<file path="src/rtl/hdu_pipe_pkg.sv">
// Shared CPU pipeline definitions: hazard FSM states and operand forward-select codes.
package hdu_pipe_pkg;

  typedef enum logic {
    StIdle,
    StHold
  } hdu_state_e;

  localparam logic [1:0] FWD_RF    = 2'b00;
  localparam logic [1:0] FWD_EXMEM = 2'b01;
  localparam logic [1:0] FWD_MEMWB = 2'b10;

  // Remaining-stall counter width; covers LOAD_LAT-1 for LOAD_LAT up to 4.
  localparam int unsigned HOLD_CNT_W = 2;

endpackage

</file>
<file path="src/rtl/hdu_pipe_fwd_sel.sv">
// Operand bypass select for one EX source register; the younger EX/MEM result wins.
module fwd_sel
  import hdu_pipe_pkg::*;
#(
  parameter int unsigned REG_W  = 5,
  parameter bit          ENABLE = 1'b1
) (
  input  logic [REG_W-1:0] rs_i,
  input  logic [REG_W-1:0] exmem_rd_i,
  input  logic             exmem_we_i,
  input  logic [REG_W-1:0] memwb_rd_i,
  input  logic             memwb_we_i,
  output logic [1:0]       sel_o
);

  logic exmem_hit;
  logic memwb_hit;

  assign exmem_hit = exmem_we_i && (exmem_rd_i != '0) && (exmem_rd_i == rs_i);
  assign memwb_hit = memwb_we_i && (memwb_rd_i != '0) && (memwb_rd_i == rs_i);

  always_comb begin
    sel_o = FWD_RF;
    if (ENABLE) begin
      if (exmem_hit) begin
        sel_o = FWD_EXMEM;
      end else if (memwb_hit) begin
        sel_o = FWD_MEMWB;
      end
    end
  end

endmodule

</file>
<file path="src/rtl/hdu_pipe.sv">
// Hazard detection unit: operand forwarding selects, load-use / RAW stall FSM, branch flush
// control and saturating stall/flush performance counters.
module hdu_pipe
  import hdu_pipe_pkg::*;
#(
  parameter int unsigned FORWARDING_ON = 1,
  parameter int unsigned REG_W         = 5,
  parameter int unsigned LOAD_LAT      = 1,
  parameter int unsigned CNT_W         = 32
) (
  input  logic             clk,
  input  logic             rst,
  input  logic [REG_W-1:0] id_rs1,
  input  logic [REG_W-1:0] id_rs2,
  input  logic             id_use_rs2,
  input  logic [REG_W-1:0] idex_rs1,
  input  logic [REG_W-1:0] idex_rs2,
  input  logic [REG_W-1:0] idex_rd,
  input  logic             idex_memRead,
  input  logic             idex_regWrite,
  input  logic [REG_W-1:0] exmem_rd,
  input  logic             exmem_regWrite,
  input  logic [REG_W-1:0] memwb_rd,
  input  logic             memwb_regWrite,
  input  logic             br_taken,
  output logic [1:0]       forwA,
  output logic [1:0]       forwB,
  output logic             stall,
  output logic             flush_ifid,
  output logic             flush_idex,
  output logic [CNT_W-1:0] stall_cnt,
  output logic [CNT_W-1:0] flush_cnt
);

  localparam bit FwdEn = (FORWARDING_ON != 0);
  localparam logic [HOLD_CNT_W-1:0] HoldLoad = HOLD_CNT_W'(LOAD_LAT - 1);

  hdu_state_e            state_q, state_d;
  logic [HOLD_CNT_W-1:0] hold_q, hold_d;
  logic [CNT_W-1:0]      stall_cnt_q, stall_cnt_d;
  logic [CNT_W-1:0]      flush_cnt_q, flush_cnt_d;

  fwd_sel #(
    .REG_W  (REG_W),
    .ENABLE (FwdEn)
  ) u_fwd_a (
    .rs_i       (idex_rs1),
    .exmem_rd_i (exmem_rd),
    .exmem_we_i (exmem_regWrite),
    .memwb_rd_i (memwb_rd),
    .memwb_we_i (memwb_regWrite),
    .sel_o      (forwA)
  );

  fwd_sel #(
    .REG_W  (REG_W),
    .ENABLE (FwdEn)
  ) u_fwd_b (
    .rs_i       (idex_rs2),
    .exmem_rd_i (exmem_rd),
    .exmem_we_i (exmem_regWrite),
    .memwb_rd_i (memwb_rd),
    .memwb_we_i (memwb_regWrite),
    .sel_o      (forwB)
  );

  // A producer rd is "used" when it is non-zero and names a source the ID instruction reads.
  logic idex_used, exmem_used, memwb_used;
  logic hit;

  assign idex_used  = (idex_rd != '0) &&
                      ((idex_rd == id_rs1) || (id_use_rs2 && (idex_rd == id_rs2)));
  assign exmem_used = (exmem_rd != '0) &&
                      ((exmem_rd == id_rs1) || (id_use_rs2 && (exmem_rd == id_rs2)));
  assign memwb_used = (memwb_rd != '0) &&
                      ((memwb_rd == id_rs1) || (id_use_rs2 && (memwb_rd == id_rs2)));

  assign hit = FwdEn ? (idex_memRead && idex_used)
                     : ((idex_regWrite && idex_used) || (exmem_regWrite && exmem_used) ||
                        (memwb_regWrite && memwb_used));

  always_comb begin
    state_d    = state_q;
    hold_d     = hold_q;
    stall      = 1'b0;
    flush_ifid = 1'b0;
    flush_idex = 1'b0;
    if (br_taken) begin
      flush_ifid = 1'b1;
      flush_idex = 1'b1;
      state_d    = StIdle;
      hold_d     = '0;
    end else begin
      unique case (state_q)
        StIdle: begin
          if (hit) begin
            stall      = 1'b1;
            flush_idex = 1'b1;
            if (LOAD_LAT > 1) begin
              state_d = StHold;
              hold_d  = HoldLoad;
            end
          end
        end
        StHold: begin
          stall      = 1'b1;
          flush_idex = 1'b1;
          hold_d     = hold_q - 1'b1;
          if (hold_q == HOLD_CNT_W'(1)) begin
            state_d = StIdle;
          end
        end
        default: begin
          state_d = StIdle;
          hold_d  = '0;
        end
      endcase
    end
  end

  always_comb begin
    stall_cnt_d = stall_cnt_q;
    flush_cnt_d = flush_cnt_q;
    if (stall && (stall_cnt_q != '1)) begin
      stall_cnt_d = stall_cnt_q + 1'b1;
    end
    if (br_taken && (flush_cnt_q != '1)) begin
      flush_cnt_d = flush_cnt_q + 1'b1;
    end
  end

  always_ff @(posedge clk or posedge rst) begin
    if (rst) begin
      state_q     <= StIdle;
      hold_q      <= '0;
      stall_cnt_q <= '0;
      flush_cnt_q <= '0;
    end else begin
      state_q     <= state_d;
      hold_q      <= hold_d;
      stall_cnt_q <= stall_cnt_d;
      flush_cnt_q <= flush_cnt_d;
    end
  end

  assign stall_cnt = stall_cnt_q;
  assign flush_cnt = flush_cnt_q;

endmodule

</file>
<file path="config.mk">
export PLATFORM = asap7
export DESIGN_NAME = hdu_pipe
export DESIGN_NICKNAME = d
export VERILOG_FILES = /design/src/rtl/hdu_pipe_pkg.sv /design/src/rtl/hdu_pipe_fwd_sel.sv /design/src/rtl/hdu_pipe.sv
export SDC_FILE = /design/constraint.sdc
export NUM_CORES = 1
export LEC_CHECK = 0
export BUFFER_PORTS_ARGS = -buffer_cell BUFx2_ASAP7_75t_R
export CAP_MARGIN = 20
export CELL_PAD_IN_SITES_DETAIL_PLACEMENT = 2
export CELL_PAD_IN_SITES_GLOBAL_PLACEMENT = 2
export CORE_MARGIN = 1
export CORE_UTILIZATION = 36
export CORNER = BC
export CTS_CLUSTER_SIZE = 20
export DETAILED_ROUTE_END_ITERATION = 12
export PLACE_DENSITY_LB_ADDON = 0.12
export SLEW_MARGIN = 20
export SYNTH_ARGS = -nofsm -noshare
export SYNTH_HDL_FRONTEND = slang
export SYNTH_SLANG_ARGS = --single-unit
export TNS_END_PERCENT = 50
</file>
<file path="constraint.sdc">
# times in ps, capacitances in fF
create_clock -name clk -period 300 [get_ports clk]
set_clock_uncertainty 10 [all_clocks]
set_input_delay 60 -clock clk [delete_from_list [all_inputs] [get_ports clk]]
set_output_delay 60 -clock clk [all_outputs]
set_load 0.5 [all_outputs]
</file>
==> flow_summary.yaml <==
routing:
  dr_total_vias: 4171
  drtIter0Drc: 107
  wl_per_cell_um: 1.94
  drtPass1Iterations: 2
  drc: 0
  drt.antenna.violating_nets: 0
  vias_per_cell: 6.07
  wirelength_um: 1340
layout:
  area_growth_pct: 25.9
  final_cells: 687
  multi_input_area_um2: 29.9
  antenna_cells: 0
  drive_gt1_share_pct: 39.8
  ff_latch_area_um2: 25.4
  layout.nets: 631
  fillerInstances: 1058
clock_tree:
  clk_latency_ps: 47
  hold_buffers: 0
  numCtsBuffers: 9
  cts_tree: "built"
  cts_buffer_depth: 2
  cts_setup_buffers: 0
  clk_pin_slew_ps: 17
  clock-sinks: 67
  cts_resized: 0
  htreeDepth: 3
  cts_root_buf: "BUFx4"
timing:
  rsz0062_at_grt: "no"
  fmax_mhz: 3520
  fin_crit_sh_pct: 94.8
  slew_headroom_pct: 71.0
  slew_violations: 0
  finalSetupTns_ps: 0
  period_minus_slack_ps: 284
  worstMarginPinSlew_ps: 92.9
  setup_ws_ps: 15.7
  setup_viol: 0
  finalHoldViolations: 0
synth:
  synth-seq-cells: 67
  synth_area_per_cell_um2: 0.149
  syn_inst: 403
  syn_area_um2: 60.0
  yosysTopAreaCellShare_pct: 42.3
  synthTopCellsByArea: "DFFASRHQNx1, XNOR2x2, XNOR2x1"
  seq_area_frac_synth_pct: 42.3
  synth_warnings: 1
  synth_cell_types: 32
  synth_area_leader_cell: "DFFASRHQNx1"
die:
  core_um2: 163
  die_h_um: 14.9
  rows: 47
  ios: 114
  die_area_um2: 222
  start_util_pct: 36.8
  die_width_um: 14.9
global_routing:
  grt_pass1_vias: 4332
  grt_pass1_wl_um: 2150
  grt_use_total_pct: 7.44
  grt_max_degree: 41
  overflow: 0
worst_setup_path:
  cp.required_ps: 322
  critical_path_class: "flip-flop to flip-flop"
  crit_fanout: 22
  arrival_ps: 306
  setup.worst_path.start_class: "flip-flop"
  critPathCaptureType: "flip-flop"
outcome:
  status: "finished, final reports clean"
placed_design:
  place_congestion: 0.545
  place_ws_ps: 20.5
  placed_cells: 671
  port_buffers: 112
  place_hpwl_um: 1060
power_and_ir_drop:
  p_leak_nw: 45.9
  pwr-share-clk_pct: 20.1
  combinationalPowerShare_pct: 43.3
  peakVddDrop_mv: 5.88
  p_switching_mw: 0.499
  p_per_area_nw_per_um2: 18600
  p_int_mw: 0.903
  swShare_pct: 35.6
  p_seq_share_pct: 36.6
flow_run:
  cap_violations: 0
min_path:
  holdCritPathClass: "input pin to async pin"
## state kept, by name, indices dropped and copies added, names as in the netlist
signal and count:
hold_q 2, state_q 1, stall_cnt 32, flush_cnt 32
## per-layer routing
layer / wire length (um) / part of all wire (%) / vias to the layer above / track usage (%)
M1: - / - / 1565 / -
M6: 0 / 0 / 0 / 0
M3: 687 / 51 / 178 / 15.5
M7: 0 / 0 / - / 0
M2: 486 / 36 / 2340 / 15.3
M5: 80 / 6.0 / 0 / 3.40
M4: 80 / 6.0 / 88 / 2.23
## worst paths after layout
path | from | endpoint | slack [ps] | cells after the start
worst max-delay path | stall_cnt[20] | stall_cnt[1] | 16 | 7
worst min-delay path | rst | flush_cnt[24] | 21 | 2
worst max register to register | stall_cnt[20] | stall_cnt[1] | 16 | 7
worst min register to register | flush_cnt[31] | flush_cnt[31] | 32 | 1
max in group asynchronous | rst | stall_cnt[6] | 188 | 3
min in group clk | br_taken | state_q | 26 | 3
## cell families after synthesis
kind of cell,share of synthesized area (%)
other cells,0.0729
xor+xnor,23.4
compound gates,4.10
buf+inv,7.75
flops,42.3
simple gates,22.3
## stage by stage
stage,utilization (%),area [um^2],hold slack (ps),power (mW)
after floorplan,-,62.9,28.3,0.967
after global placement,45.1,73.6,30.3,1.12
after detailed placement,45.1,73.6,31.0,1.14
after CTS,46.3,75.6,20.3,1.42
after global routing,46.3,75.6,20.4,1.46
final,46.3,75.6,20.9,1.40
## worst max-delay path, stage by stage (launching register included)
cell,delay (ps)
DFFASRHQNx1,52
OR4x1,32
OR4x1,28
OR5x1,33
OR5x2,54
BUFx6f,26
AND3x2,20
XNOR2x1,9
## synthesized netlist by cell type
library cell  number
OAI21x1            5
AND4x2            12
OR4x1             20
OA211x2            1
NOR2x1            13
INVx1             78
TIEHIx1            1
AND3x2             3
AOI21x1            2
AO31x2             2
NAND2x1            4
OR2x4              1
XOR2x2             2
DFFASRHQNx1       67
XNOR2x1           30
AOI211x1           1
OR2x2              6
BUFx6f             3
AND3x1            31
OR5x2              1
AND5x1             3
XNOR2x2           53
AO21x1             3
AO32x1             1
NOR3x1             2
OR4x2              1
OR3x1             16
AND2x2            10
OA21x2             5
BUFx2             11
AND4x1             8
OR5x1              7
## power by group through the flow
stage	clock network [mW]	logic, mW	registers (mW)
after global placement	0	0.601	0.521
after CTS	0.287	0.614	0.515
after floorplan	0	0.448	0.518
after global routing	0.298	0.640	0.521
after detailed placement	0	0.611	0.524
final	0.282	0.608	0.513
## layout by cell type, fill, tap and decap left out
| master | instances |
|---|---|
| OR5x2 | 1 |
| BUFx6f | 2 |
| OAI21x1 | 5 |
| TIEHIx1 | 67 |
| BUFx12 | 2 |
| BUFx4 | 9 |
| INVx1 | 77 |
| NOR3x1 | 2 |
| XOR2x2 | 2 |
| OR5x1 | 7 |
| OR2x2 | 6 |
| AND2x2 | 10 |
| XNOR2x2 | 53 |
| BUFx2 | 113 |
| AND5x1 | 3 |
| NAND2x1 | 4 |
| BUFx3 | 8 |
| AOI21x1 | 2 |
| INVx2 | 1 |
| AOI211x1 | 1 |
| OR4x2 | 1 |
| BUFx8 | 2 |
| OA21x2 | 5 |
| NOR2x1 | 13 |
| XNOR2x1 | 30 |
| AND3x2 | 3 |
| DFFASRHQNx1 | 67 |
| AND3x1 | 31 |
| OR2x4 | 1 |
| AND4x2 | 12 |
| AO32x1 | 1 |
| AO21x1 | 3 |
| OR4x1 | 20 |
| AO31x2 | 2 |
| INVx4 | 2 |
| OA211x2 | 1 |
| OR3x1 | 16 |
| AND4x1 | 8 |
## layout make-up
type | count | share of cell area, %
clock buffer | 14 | 2.39
tap | 94 | 3.63
timing repair buffer | 122 | 12.1
multi-input combinational | 243 | 39.6
inverter | 78 | 4.53
clock inverter | 2 | 0.231
tie | 67 | 3.88
sequential | 67 | 33.6
No activity file was read; power rests on OpenSTA's default activity.
